$ cat config.mk
export PLATFORM = ihp-sg13g2
export DESIGN_NAME = imem_boot_loader
export DESIGN_NICKNAME = d
export VERILOG_FILES = /design/src/rtl/imem_boot_loader.sv
export SDC_FILE = /design/constraint.sdc
export NUM_CORES = 1
export LEC_CHECK = 0
export BUFFER_PORTS_ARGS = -buffer_cell sg13g2_buf_2
export CORE_MARGIN = 20
export CORE_UTILIZATION = 53
export CTS_CLUSTER_SIZE = 6
export DETAILED_ROUTE_END_ITERATION = 7
export PLACE_DENSITY = 0.75
export SLEW_MARGIN = 30
export SYNTH_ARGS = -nofsm -noshare
export SYNTH_HDL_FRONTEND = slang
export SYNTH_SLANG_ARGS = --single-unit
$ cat constraint.sdc
create_clock -name clk -period 1.64 [get_ports clk]
set_input_delay 0.328 -clock clk [delete_from_list [all_inputs] [get_ports clk]]
set_output_delay 0.328 -clock clk [all_outputs]
set_load 0.05 [all_outputs]
$ cat src/rtl/imem_boot_loader.sv
// Boot loader: receives a framed byte stream, writes little-endian 32-bit words into
// instruction memory from address 0, verifies a mod-256 checksum and then releases core reset.
module imem_boot_loader #(
  parameter int unsigned ADDR_W    = 8,
  parameter int unsigned MAX_WORDS = 256
) (
  input  logic              clk,
  input  logic              rst,
  input  logic              start,
  input  logic              in_valid,
  input  logic [7:0]        in_data,
  output logic              in_ready,
  output logic              im_we,
  output logic [ADDR_W-1:0] im_addr,
  output logic [31:0]       im_wdata,
  output logic              core_rst,
  output logic              done,
  output logic              err
);

  localparam int unsigned CNT_W = ADDR_W + 1;

  localparam logic [2:0] S_IDLE  = 3'd0;
  localparam logic [2:0] S_LEN0  = 3'd1;
  localparam logic [2:0] S_LEN1  = 3'd2;
  localparam logic [2:0] S_DATA  = 3'd3;
  localparam logic [2:0] S_WRITE = 3'd4;
  localparam logic [2:0] S_CSUM  = 3'd5;
  localparam logic [2:0] S_DONE  = 3'd6;
  localparam logic [2:0] S_ERR   = 3'd7;

  logic [2:0]        state_q,    state_d;
  logic [15:0]       len_q,      len_d;
  logic [CNT_W-1:0]  word_cnt_q, word_cnt_d;
  logic [1:0]        idx_q,      idx_d;
  logic [7:0]        sum_q,      sum_d;
  logic [31:0]       word_q,     word_d;
  logic              in_ready_q, in_ready_d;
  logic              im_we_q,    im_we_d;
  logic [ADDR_W-1:0] im_addr_q,  im_addr_d;
  logic [31:0]       im_wdata_q, im_wdata_d;
  logic              core_rst_q, core_rst_d;
  logic              done_q,     done_d;
  logic              err_q,      err_d;
  logic              xfer;

  assign xfer = in_valid & in_ready_q;

  // State register and all registered outputs
  always_ff @(posedge clk) begin
    if (!rst) begin
      state_q    <= S_IDLE;
      len_q      <= '0;
      word_cnt_q <= '0;
      idx_q      <= '0;
      sum_q      <= '0;
      word_q     <= '0;
      in_ready_q <= 1'b0;
      im_we_q    <= 1'b0;
      im_addr_q  <= '0;
      im_wdata_q <= '0;
      core_rst_q <= 1'b1;
      done_q     <= 1'b0;
      err_q      <= 1'b0;
    end else begin
      state_q    <= state_d;
      len_q      <= len_d;
      word_cnt_q <= word_cnt_d;
      idx_q      <= idx_d;
      sum_q      <= sum_d;
      word_q     <= word_d;
      in_ready_q <= in_ready_d;
      im_we_q    <= im_we_d;
      im_addr_q  <= im_addr_d;
      im_wdata_q <= im_wdata_d;
      core_rst_q <= core_rst_d;
      done_q     <= done_d;
      err_q      <= err_d;
    end
  end

  // Next-state and next-output logic; outputs are derived from the next state so they
  // line up with the state they describe
  always_comb begin
    state_d    = state_q;
    len_d      = len_q;
    word_cnt_d = word_cnt_q;
    idx_d      = idx_q;
    sum_d      = sum_q;
    word_d     = word_q;
    im_we_d    = 1'b0;
    im_addr_d  = im_addr_q;
    im_wdata_d = im_wdata_q;

    case (state_q)
      S_IDLE, S_DONE, S_ERR: begin
        if (start) begin
          state_d    = S_LEN0;
          word_cnt_d = '0;
          idx_d      = '0;
          sum_d      = '0;
        end
      end
      S_LEN0: begin
        if (xfer) begin
          len_d   = {len_q[15:8], in_data};
          state_d = S_LEN1;
        end
      end
      S_LEN1: begin
        if (xfer) begin
          len_d = {in_data, len_q[7:0]};
          if (len_d > 16'(MAX_WORDS)) begin
            state_d = S_ERR;
          end else if (len_d == 16'd0) begin
            state_d = S_CSUM;
          end else begin
            state_d = S_DATA;
          end
        end
      end
      S_DATA: begin
        if (xfer) begin
          word_d[{idx_q, 3'b000} +: 8] = in_data;
          sum_d = sum_q + in_data;
          idx_d = idx_q + 2'd1;
          if (idx_q == 2'd3) begin
            state_d    = S_WRITE;
            im_we_d    = 1'b1;
            im_addr_d  = word_cnt_q[ADDR_W-1:0];
            im_wdata_d = word_d;
          end
        end
      end
      S_WRITE: begin
        idx_d = '0;
        if (16'(word_cnt_q) + 16'd1 == len_q) begin
          state_d = S_CSUM;
        end else begin
          word_cnt_d = word_cnt_q + CNT_W'(1);
          state_d    = S_DATA;
        end
      end
      S_CSUM: begin
        if (xfer) begin
          state_d = (in_data == sum_q) ? S_DONE : S_ERR;
        end
      end
      default: state_d = S_IDLE;
    endcase

    in_ready_d = (state_d == S_LEN0) || (state_d == S_LEN1) ||
                 (state_d == S_DATA) || (state_d == S_CSUM);
    core_rst_d = (state_d != S_DONE);
    done_d     = (state_d == S_DONE);
    err_d      = (state_d == S_ERR);
  end

  assign in_ready = in_ready_q;
  assign im_we    = im_we_q;
  assign im_addr  = im_addr_q;
  assign im_wdata = im_wdata_q;
  assign core_rst = core_rst_q;
  assign done     = done_q;
  assign err      = err_q;

endmodule

==> results of run 1 <==
==> worst max-delay path by stage <==
stage          slack [ns]  cells after the start            end          start
4_1_cts              0.01                      9  word_cnt_q[2]  word_cnt_q[0]
6_report            0.001                      9  word_cnt_q[2]  word_cnt_q[3]
3_3_place_gp         0.06                      9  word_cnt_q[1]  word_cnt_q[3]
5_1_grt             -0.06                     11  word_cnt_q[3]  word_cnt_q[3]
2_1_floorplan        0.02                     12  word_cnt_q[2]  word_cnt_q[2]
3_5_place_dp        -0.08                      9  word_cnt_q[1]  word_cnt_q[3]
==> registers in the layout (all words and copies together) (netlist names), 2 cells and up <==
register,flops
state_q,3
word_q,24
word_cnt_q,9
idx_q,2
len_q,16
sum_q,8
im_wdata,32
im_addr,8
==> cells in the final DEF, fill, tap and decap left out, types with 2 or more instances in the layout <==
cell / count
tiehi: 107
buf_2: 68
and4_2: 2
nor2b_1: 3
a221oi_1: 4
dfrbpq_1: 107
a22oi_1: 4
nand3b_1: 3
nand4_1: 8
o21ai_1: 37
nor3_1: 6
nor2_1: 38
or4_1: 2
inv_1: 16
and2_1: 30
and3_1: 5
buf_8: 3
or2_1: 7
nand3_1: 18
a21oi_1: 93
xnor2_1: 18
xor2_1: 5
nor4_1: 4
buf_16: 16
a21o_1: 4
nor3_2: 2
nand2b_1: 31
nand2_1: 125
mux2_1: 12
buf_1: 66
==> area by class of cell <==
type / instances / area [sq um] / share of cell area (%)
multi-input combinational: 468 / 4360 / 35.3
sequential: 107 / 5240 / 42.4
timing repair buffer: 136 / 1140 / 9.25
tie: 107 / 777 / 6.29
clock buffer: 17 / 749 / 6.07
inverter: 11 / 59.9 / 0.485
clock inverter: 5 / 27.2 / 0.220
==> metal layers <==
| metal | vias up | global-route usage (%) | wire, microns |
|---|---|---|---|
| Metal5 | - | 0 | 0 |
| Metal4 | 0 | 0 | 631 |
| Metal3 | 136 | 12.8 | 8250 |
| Metal1 | 2530 | - | - |
| Metal2 | 2167 | 21.7 | 10500 |
==> power by group through the flow <==
| stage | clock [mW] | sequential [mW] | combinational, mW |
|---|---|---|---|
| 2_1_floorplan | 0 | 3.68 | 0.390 |
| 3_3_place_gp | 0 | 3.68 | 0.484 |
| 3_5_place_dp | 0 | 3.69 | 0.501 |
| 4_1_cts | 2.25 | 3.65 | 0.509 |
| 5_1_grt | 2.34 | 3.66 | 0.582 |
| 6_report | 2.21 | 3.65 | 0.529 |
==> cell families after synthesis <==
group / Yosys count / share of synthesized area [%]
XOR/XNOR: 23 / 3.26
flip-flops: 107 / 51.3
buffers and inverters: 68 / 6.28
multiplexers: 12 / 2.13
other: 1 / 0.0710
AO/OA/AOI/OAI: 143 / 13.2
AND/OR/NAND/NOR: 290 / 23.8
==> stage by stage <==
| step | hold WS (ns) | power, mW | util, % | setup slack [ns] | setup TNS [ns] |
|---|---|---|---|---|---|
| 4_1_cts | 0.214 | 6.41 | 65.1 | 0.00972 | 0 |
| 3_3_place_gp | 0.283 | 4.17 | 60.8 | 0.0565 | 0 |
| 5_1_grt | 0.216 | 6.58 | 65.4 | -0.0552 | -0.350 |
| 2_1_floorplan | 0.274 | 4.07 | - | 0.0192 | 0 |
| 6_report | 0.225 | 6.39 | 65.4 | 0.00146 | 0 |
| 3_5_place_dp | 0.288 | 4.19 | 60.8 | -0.0764 | -0.411 |
==> timing repair <==
action	in CTS	in global routing
pin swaps	4	10
setup buffers	3	4
setup endpoints to repair	9	10
resized for setup	3	9
==> impl_results.md, run 1 <==
* Synth Flop Type: dfrbpq_1
* Fin cells at 851
* Placed cell count at 822
* Total GRT Usage at 8.36%
* Final slew viol count at 0
* Switching share of power at 17.7%
* WP data arrival at 1.80 ns
* Crit-path max FO at 6
* CP required at 1.80 ns
* # DRC at 0
* Yosys warnings at 1
* H-tree levels at 4
* HP Start: rst
* R2R Path End: word_cnt_q[2]
* Reg2Reg Setup Slack at 0.001 ns
* Tcrit/Tclk final at 99.9%
* CTS Hold Buffers Added at 0
* Die ar. at 0.0320 sq mm
* Netlist cell types at 33
* Least-Margin Pin Slew at 0.337 ns
* Ranking of synthesized cells by area: dfrbpq_1 (51%), nand2_1 (8.9%), a21oi_1 (8.2%)
* Outcome: finished with violations
* Final wirelength at 19.3 mm
* Dpl hpwl at 14.8 mm
* Layout area overhead at 20.8%
* Worst skew pair latency at 0.30 ns
* Routability cong. at 0.494
* Crit Reg-Reg Startpoint: word_cnt_q[3]
* Worst Setup Start Kind: register
* Fillers at 951
* Slowest cell on crit path: and4_2
* Reg2Reg Depth at 9
* Floorplan row count at 36
* Post-synthesis sequential area ratio at 51.3%
* Synthesized flop and latch total at 107
* Final setup skew at 0.00550 ns
* Top cell type's share of synthesized area at 51.3%
* Final hold vios at 0
* Cells after Synth at 644
* Setup crit end kind: register
* Clk buf depth at 2
* Vias per inst at 5.68
* Max-fanout violation count at 1
* Leading area contributor after synthesis: dfrbpq_1
* Fmax at 0.610 GHz
* Num tapcells at 0
* Most frequent cells after synthesis: nand2_1 (126), dfrbpq_1 (107), a21oi_1 (93)
* Maximum VDD drop at 8.36 mV
* DR WL/cell at 22.7 microns
* Final net count at 860
* Fin crit period at 1.64 ns
* Delay-heaviest family, CP: simple AND/OR/NAND/NOR gates
* Clock share of power at 34.6%
* Pleak at 471 nW
* Die Wd at 179 microns
* CTS Buf Count at 17
* Hold Crit Depth at 2
* Total iterations of the first detailed-routing run at 4
* Share of cells above drive strength 1 at 11.3%
* Worst hold endpoint: len_q[14]
* First-pass GRT wire length at 30.9 mm
* Clk slew on worst S/H paths at 0.03 ns
* Switching Power at 1.13 mW
* Max_cap viols at 0
* Vias in the first global route at 4,843
* Placed cell area at 0.0115 sq mm
* Number of endpoints failing setup at the final stage at 0
* Power per cell area at 518 mW/mm^2
* DRT antenna net count at 0
* Largest net degree at the start of global routing at 17
* Initial core utilization at 54.2%
* Violated checks: fanout limit
* DRT iter0 DRCs at 323
* Port buffer count at 56
* Sequential Power Share at 57.1%
* Sink Count at 107
* Inserted Diodes at 0
* Worst Path Buf+Inv at 1
* RSZ-0062 raised after global routing: true
* Slowest stage delay, CP at 0.25 ns
* Cell with the most instances after synthesis: nand2_1
* Root buffer cell: buf_8
* Rel. slew slack at 86.5%
* Synthesized area per cell at 15.9 sq um
* Fin area at 0.0124 sq mm
* Hold Crit Class: primary input to register
* Routed via count at 4,833
* Combinational Power Share at 8.3%
* Crit path kind: register to register
* Synthesized area at 0.0102 sq mm
* Die height at 179 microns
* Initial antenna violation count at 0
* Internal power at 5.26 mW
* TritonCTS clock tree: built
* Grt total ovfl at 0
* CP Cell Sequence: and4_2, and4_2, mux2_1, mux2_1, nand4_1, buf_2, a21oi_2, or4_2, o21ai_1
* Ports at 57
* Core ar. at 0.0189 sq mm
No activity file was read; power rests on OpenSTA's default activity.
==> run 2, diff against run 1 <==
Settings changed: CORE_MARGIN 20 to not set.
==> impl_results.md, run 2 (synthesized netlist as in run 1, its figures left out) <==
* Clk slew on worst S/H paths at 0.04 ns
* Crit-path max FO at 5
* Slowest stage delay, CP at 0.22 ns
* Floorplan row count at 36
* H-tree levels at 4
* Final wirelength at 19.2 mm
* Fmax at 0.575 GHz
* Die Wd at 174 microns
* Crit path kind: register to register
* Share of cells above drive strength 1 at 12.1%
* Initial core utilization at 54.4%
* Worst path depth at 12
* Final net count at 870
* TritonCTS clock tree: built
* DRT iter0 DRCs at 331
* WP data arrival at 1.96 ns
* Max_cap viols at 0
* Worst Setup Start Kind: register
* Final slew viol count at 0
* Placed cell count at 821
* Largest net degree at the start of global routing at 17
* Dpl hpwl at 15.0 mm
* Most frequent cells in the layout: nand2_1 (124), dfrbpq_1 (107), tiehi (107), a21oi_1 (93), buf_2 (72)
* Root buffer cell: buf_4
* Rel. slew slack at 86.3%
* Slowest cell on crit path: and4_2
* First-pass GRT wire length at 31.0 mm
* Initial antenna violation count at 0
* CP Cell Sequence: and4_2, buf_1, xnor2_1, nand4_1, nor4_2, nand4_1, buf_2, a21oi_2, buf_2, buf_1, o21ai_1, nor2_1
* RSZ-0062 raised after global routing: true
* R2R Path End: word_cnt_q[5]
* Die height at 174 microns
* Pleak at 466 nW
* Layout area overhead at 18.5%
* Total GRT Usage at 8.68%
* Post-Route Setup TNS at -0.409 ns
* Max-fanout violation count at 1
* Clk buf depth at 2
* Core ar. at 0.0188 sq mm
* Setup crit end kind: register
* Maximum VDD drop at 7.87 mV
* Reg2Reg Depth at 12
* Die ar. at 0.0302 sq mm
* Crit Reg-Reg Startpoint: word_cnt_q[3]
* Grt total ovfl at 0
* Least-Margin Pin Slew at 0.343 ns
* Internal power at 4.55 mW
* Vias per inst at 5.68
* Placed cell area at 0.0115 sq mm
* Switching Power at 1.00 mW
* CP required at 1.86 ns
* Max reg flops at 32
* Worst Setup SP: word_cnt_q[3]
* Switching share of power at 18.0%
* Fin cells at 861
* Vias in the first global route at 4,830
* DR WL/cell at 22.4 microns
* # DRC at 0
* Routed via count at 4,890
* Routability cong. at 0.499
* Sequential Power Share at 65.6%
* Inserted Diodes at 0
* Final setup margin at -0.100 ns
* Violated checks: fanout limit, setup timing
* Final hold vios at 0
* Worst skew pair latency at 0.34 ns
* Worst Path Buf+Inv at 4
* Port buffer count at 56
* Power per cell area at 458 mW/mm^2
* Final core utilization at 64.4%
* CTS Buf Count at 17
* Final setup skew at 0.00321 ns
* Delay-heaviest family, CP: simple AND/OR/NAND/NOR gates
* Clock share of power at 24.4%
* Outcome: finished with violations
* Ports at 57
* Crit path to: word_cnt_q[5]
* DRT antenna net count at 0
* Fin area at 0.0121 sq mm
* Num tapcells at 0
* Fin crit period at 1.74 ns
* Sink Count at 107
* Combinational Power Share at 10.1%
* Total iterations of the first detailed-routing run at 4
* Reg2Reg Setup Slack at -0.10 ns
* Fillers at 988
* Hold Crit Class: primary input to register
* Number of endpoints failing setup at the final stage at 9
* Tcrit/Tclk final at 106%
* Commonest non-fill, non-tap cell in the layout: nand2_1
## run 2: final cells by class
| class | instances | area [sq um] | area share [%] |
|---|---|---|---|
| sequential | 107 | 5240 | 43.2 |
| clock inverter | 5 | 27.2 | 0.225 |
| inverter | 11 | 59.9 | 0.494 |
| timing repair buffer | 146 | 1260 | 10.4 |
| multi-input combinational | 468 | 4360 | 36.0 |
| clock buffer | 17 | 392 | 3.23 |
| tie | 107 | 777 | 6.41 |
## run 2: worst min path at each step
stage                          start      endpoint  slack, ns  depth (start not counted)
after floorplan            word_q[0]   im_wdata[0]       0.27                          2
after global placement    word_q[20]  im_wdata[20]       0.28                          2
after detailed placement  word_q[19]  im_wdata[19]       0.28                          2
after CTS                        rst     len_q[14]       0.18                          2
after global routing             rst     len_q[14]       0.17                          2
final                            rst     len_q[13]       0.20                          2
## run 2: repair_timing
item	CTS	global route
setup buffers	4	14
hold buffers	0	0
pin swaps	3	11
cloned	0	0
gates resized for setup	3	9
endpoints found under the setup margin	10	57
## run 2: layer usage
layer	global-route usage (%)	vias up	wire length (microns)
Metal1	-	2560	-
Metal3	12.9	169	8140
Metal4	0.313	2	951
Metal5	0	-	7
Metal2	22.6	2159	10100
## run 2: through the flow
step                power [mW]  worst slack, ns  hold WS (ns)
global route              5.75           -0.220         0.165
CTS                       5.56          -0.0400         0.183
detailed placement        4.19           -0.159         0.284
global placement          4.17           0.0476         0.282
floorplan                 4.07           0.0192         0.274
finish                    5.55           -0.100         0.204
## run 2: worst register-to-register path: stages (launching register included)
cell and delay (ns):
dfrbpq_1 0.18, and4_2 0.22, buf_1 0.09, xnor2_1 0.09, nand4_1 0.15, nor4_2 0.19, nand4_1 0.14, buf_2 0.12
a21oi_2 0.12, buf_2 0.12, buf_1 0.07, o21ai_1 0.06, nor2_1 0.06
## run 2: power groups by stage
stage / registers [mW] / logic [mW] / clock network [mW]
4_1_cts: 3.64 / 0.530 / 1.39
6_report: 3.64 / 0.560 / 1.35
3_5_place_dp: 3.68 / 0.509 / 0
5_1_grt: 3.64 / 0.621 / 1.48
2_1_floorplan: 3.68 / 0.390 / 0
3_3_place_gp: 3.68 / 0.496 / 0
==> run 3, diff against run 2 <==
==> constraint.sdc (replaced) <==
create_clock -name clk -period 1.64 [get_ports clk]
set_input_delay 0.164 -clock clk [delete_from_list [all_inputs] [get_ports clk]]
set_output_delay 0.164 -clock clk [all_outputs]
set_load 0.05 [all_outputs]
==> impl_results.md, run 3 (synthesized netlist as in run 1, its figures left out) <==
* Fin crit period at 1.68 ns
* Vias in the first global route at 4,829
* Clk slew on worst S/H paths at 0.04 ns
* Tot Pwr at 5.53 mW
* Rel. slew slack at 85.8%
* Crit path kind: register to register
* Die height at 174 microns
* Final setup margin at -0.0392 ns
* Grt peak-use layer: Metal2
* # DRC at 0
* Vias per inst at 5.70
* TritonCTS clock tree: built
* DR WL/cell at 22.2 microns
* Fmax at 0.596 GHz
* CTS Hold Buffers Added at 0
* Die ar. at 0.0302 sq mm
* Hold Crit Class: primary input to register
* Core ar. at 0.0188 sq mm
* Sequential Power Share at 65.8%
* Routed via count at 4,843
* Inserted Diodes at 0
* Dpl hpwl at 14.5 mm
* WP data arrival at 1.89 ns
* Most frequent cells in the layout: nand2_1 (126), tiehi (107), dfrbpq_1 (106), a21oi_1 (93), buf_2 (70)
* Final wirelength at 18.9 mm
* Clock share of power at 24.6%
* Layout area overhead at 17.0%
* Final hold vios at 0
* Fin area at 0.0120 sq mm
* Total iterations of the first detailed-routing run at 5
* Floorplan row count at 36
* Tcrit/Tclk final at 102%
* Port buffer count at 56
* Grt total ovfl at 0
* First-pass GRT wire length at 30.5 mm
* DRT iter0 DRCs at 250
* Crit-path max FO at 7
* Final setup skew at 0.00428 ns
* Metal2 global-route usage at 22.3%
* Violated checks: fanout limit, setup timing
* Fillers at 1,003
* Sink Count at 107
* Max-fanout violation count at 1
* Worst Setup Start Kind: register
* Area taken by multi-input logic gates at 0.00434 sq mm
* RSZ-0062 raised after global routing: true
* Worst Setup SP: word_cnt_q[3]
* Clk buf depth at 2
* Worst skew pair latency at 0.34 ns
* Placed cell area at 0.0115 sq mm
* Initial core utilization at 54.4%
* Combinational Power Share at 9.7%
* Largest net degree at the start of global routing at 17
* Die Wd at 174 microns
* Least-Margin Pin Slew at 0.355 ns
* R2R Path End: word_cnt_q[2]
* Commonest non-fill, non-tap cell in the layout: nand2_1
* Register area at 0.00524 sq mm
* Final core utilization at 63.6%
* Power per cell area at 462 mW/mm^2
* Share of cells above drive strength 1 at 11.3%
* Max_cap viols at 0
* Final slew viol count at 0
* CP required at 1.85 ns
* Internal power at 4.53 mW
* H-tree levels at 4
* Setup crit end kind: register
* CTS Buf Count at 17
* Pleak at 472 nW
* Final net count at 859
* Maximum VDD drop at 3.81 mV
* Root buffer cell: buf_4
* Initial antenna violation count at 0
* Num tapcells at 0
* Crit Reg-Reg Startpoint: word_cnt_q[3]
* Crit path to: word_cnt_q[2]
* Reg2Reg Depth at 10
* Routability cong. at 0.493
* Total GRT Usage at 8.58%
* Max reg flops at 32
* Number of endpoints failing setup at the final stage at 8
* Ports at 57
* Outcome: finished with violations
* Reg2Reg Setup Slack at -0.04 ns
* Switching Power at 998 uW
* Switching share of power at 18.0%
* Metal4 Use GR at 0.283%
* Global routing usage on Metal3 at 12.9%
* DRT antenna net count at 0
==> run 3: cell types whose count changed in the layout (fill, tap and decap cells not counted), moves of 2 or more <==
cell and change:
buf_1 -6, buf_8 -3, nand2_1 +2, buf_2 -2, nand2_2 -2
==> run 3: layout make-up <==
type | count | area share (%)
Clock buffer | 17 | 3.27
Clock inverter | 5 | 0.227
Inverter | 11 | 0.500
Multi-Input combinational cell | 468 | 36.3
Sequential cell | 107 | 43.8
Tie cell | 107 | 6.49
Timing Repair Buffer | 135 | 9.44
==> run 3: power groups by stage <==
stage               registers, mW  logic [mW]  clock network (mW)
floorplan                    3.68       0.390                   0
global placement             3.68       0.496                   0
detailed placement           3.68       0.505                   0
CTS                          3.64       0.520                1.39
global route                 3.64       0.599                1.47
finish                       3.64       0.534                1.36
==> run 3: per-layer routing <==
| layer | wire length [microns] | share of wire (%) |
|---|---|---|
| Metal2 | 10100 | 54 |
| Metal3 | 8050 | 43 |
| Metal4 | 666 | 3.5 |
| Metal5 | 0 | 0 |
==> run 3: worst min path at each step <==
stage,slack [ns],end,from,cells past startpoint
after floorplan,0.27,im_wdata[0],word_q[0],2
after global placement,0.28,im_wdata[19],word_q[19],2
after detailed placement,0.29,im_wdata[8],word_q[8],2
after CTS,0.02,len_q[14],rst,2
after global routing,0.01,len_q[13],rst,2
final,0.03,len_q[13],rst,2
==> run 3: per-stage QoR <==
step           TNS (ns)  cells  hold WS, ns  setup slack [ns]
6_report         -0.159    850       0.0303           -0.0392
5_1_grt           -1.13    850       0.0101            -0.138
4_1_cts               0    845       0.0159           0.00769
3_5_place_dp     -0.307    819        0.289           -0.0808
3_3_place_gp          0    819        0.283            0.0149
2_1_floorplan         0    750        0.274            0.0192
==> run 3: timing repair <==
| item | CTS | global route |
|---|---|---|
| gates resized for setup | 1 | 3 |
| endpoints found under the setup margin | 9 | 11 |
| setup buffers | 4 | 5 |
| pin swaps | 2 | 11 |
| endpoints found under the hold margin | 0 | 0 |
==> run 3: critical path, cell delays in order (launching register included) <==
cell	delay [ns]
dfrbpq_1	0.18
and4_2	0.26
and4_1	0.20
mux2_1	0.18
mux2_1	0.11
nand4_1	0.06
buf_2	0.10
a21oi_2	0.09
buf_1	0.09
or4_2	0.20
o21ai_1	0.08
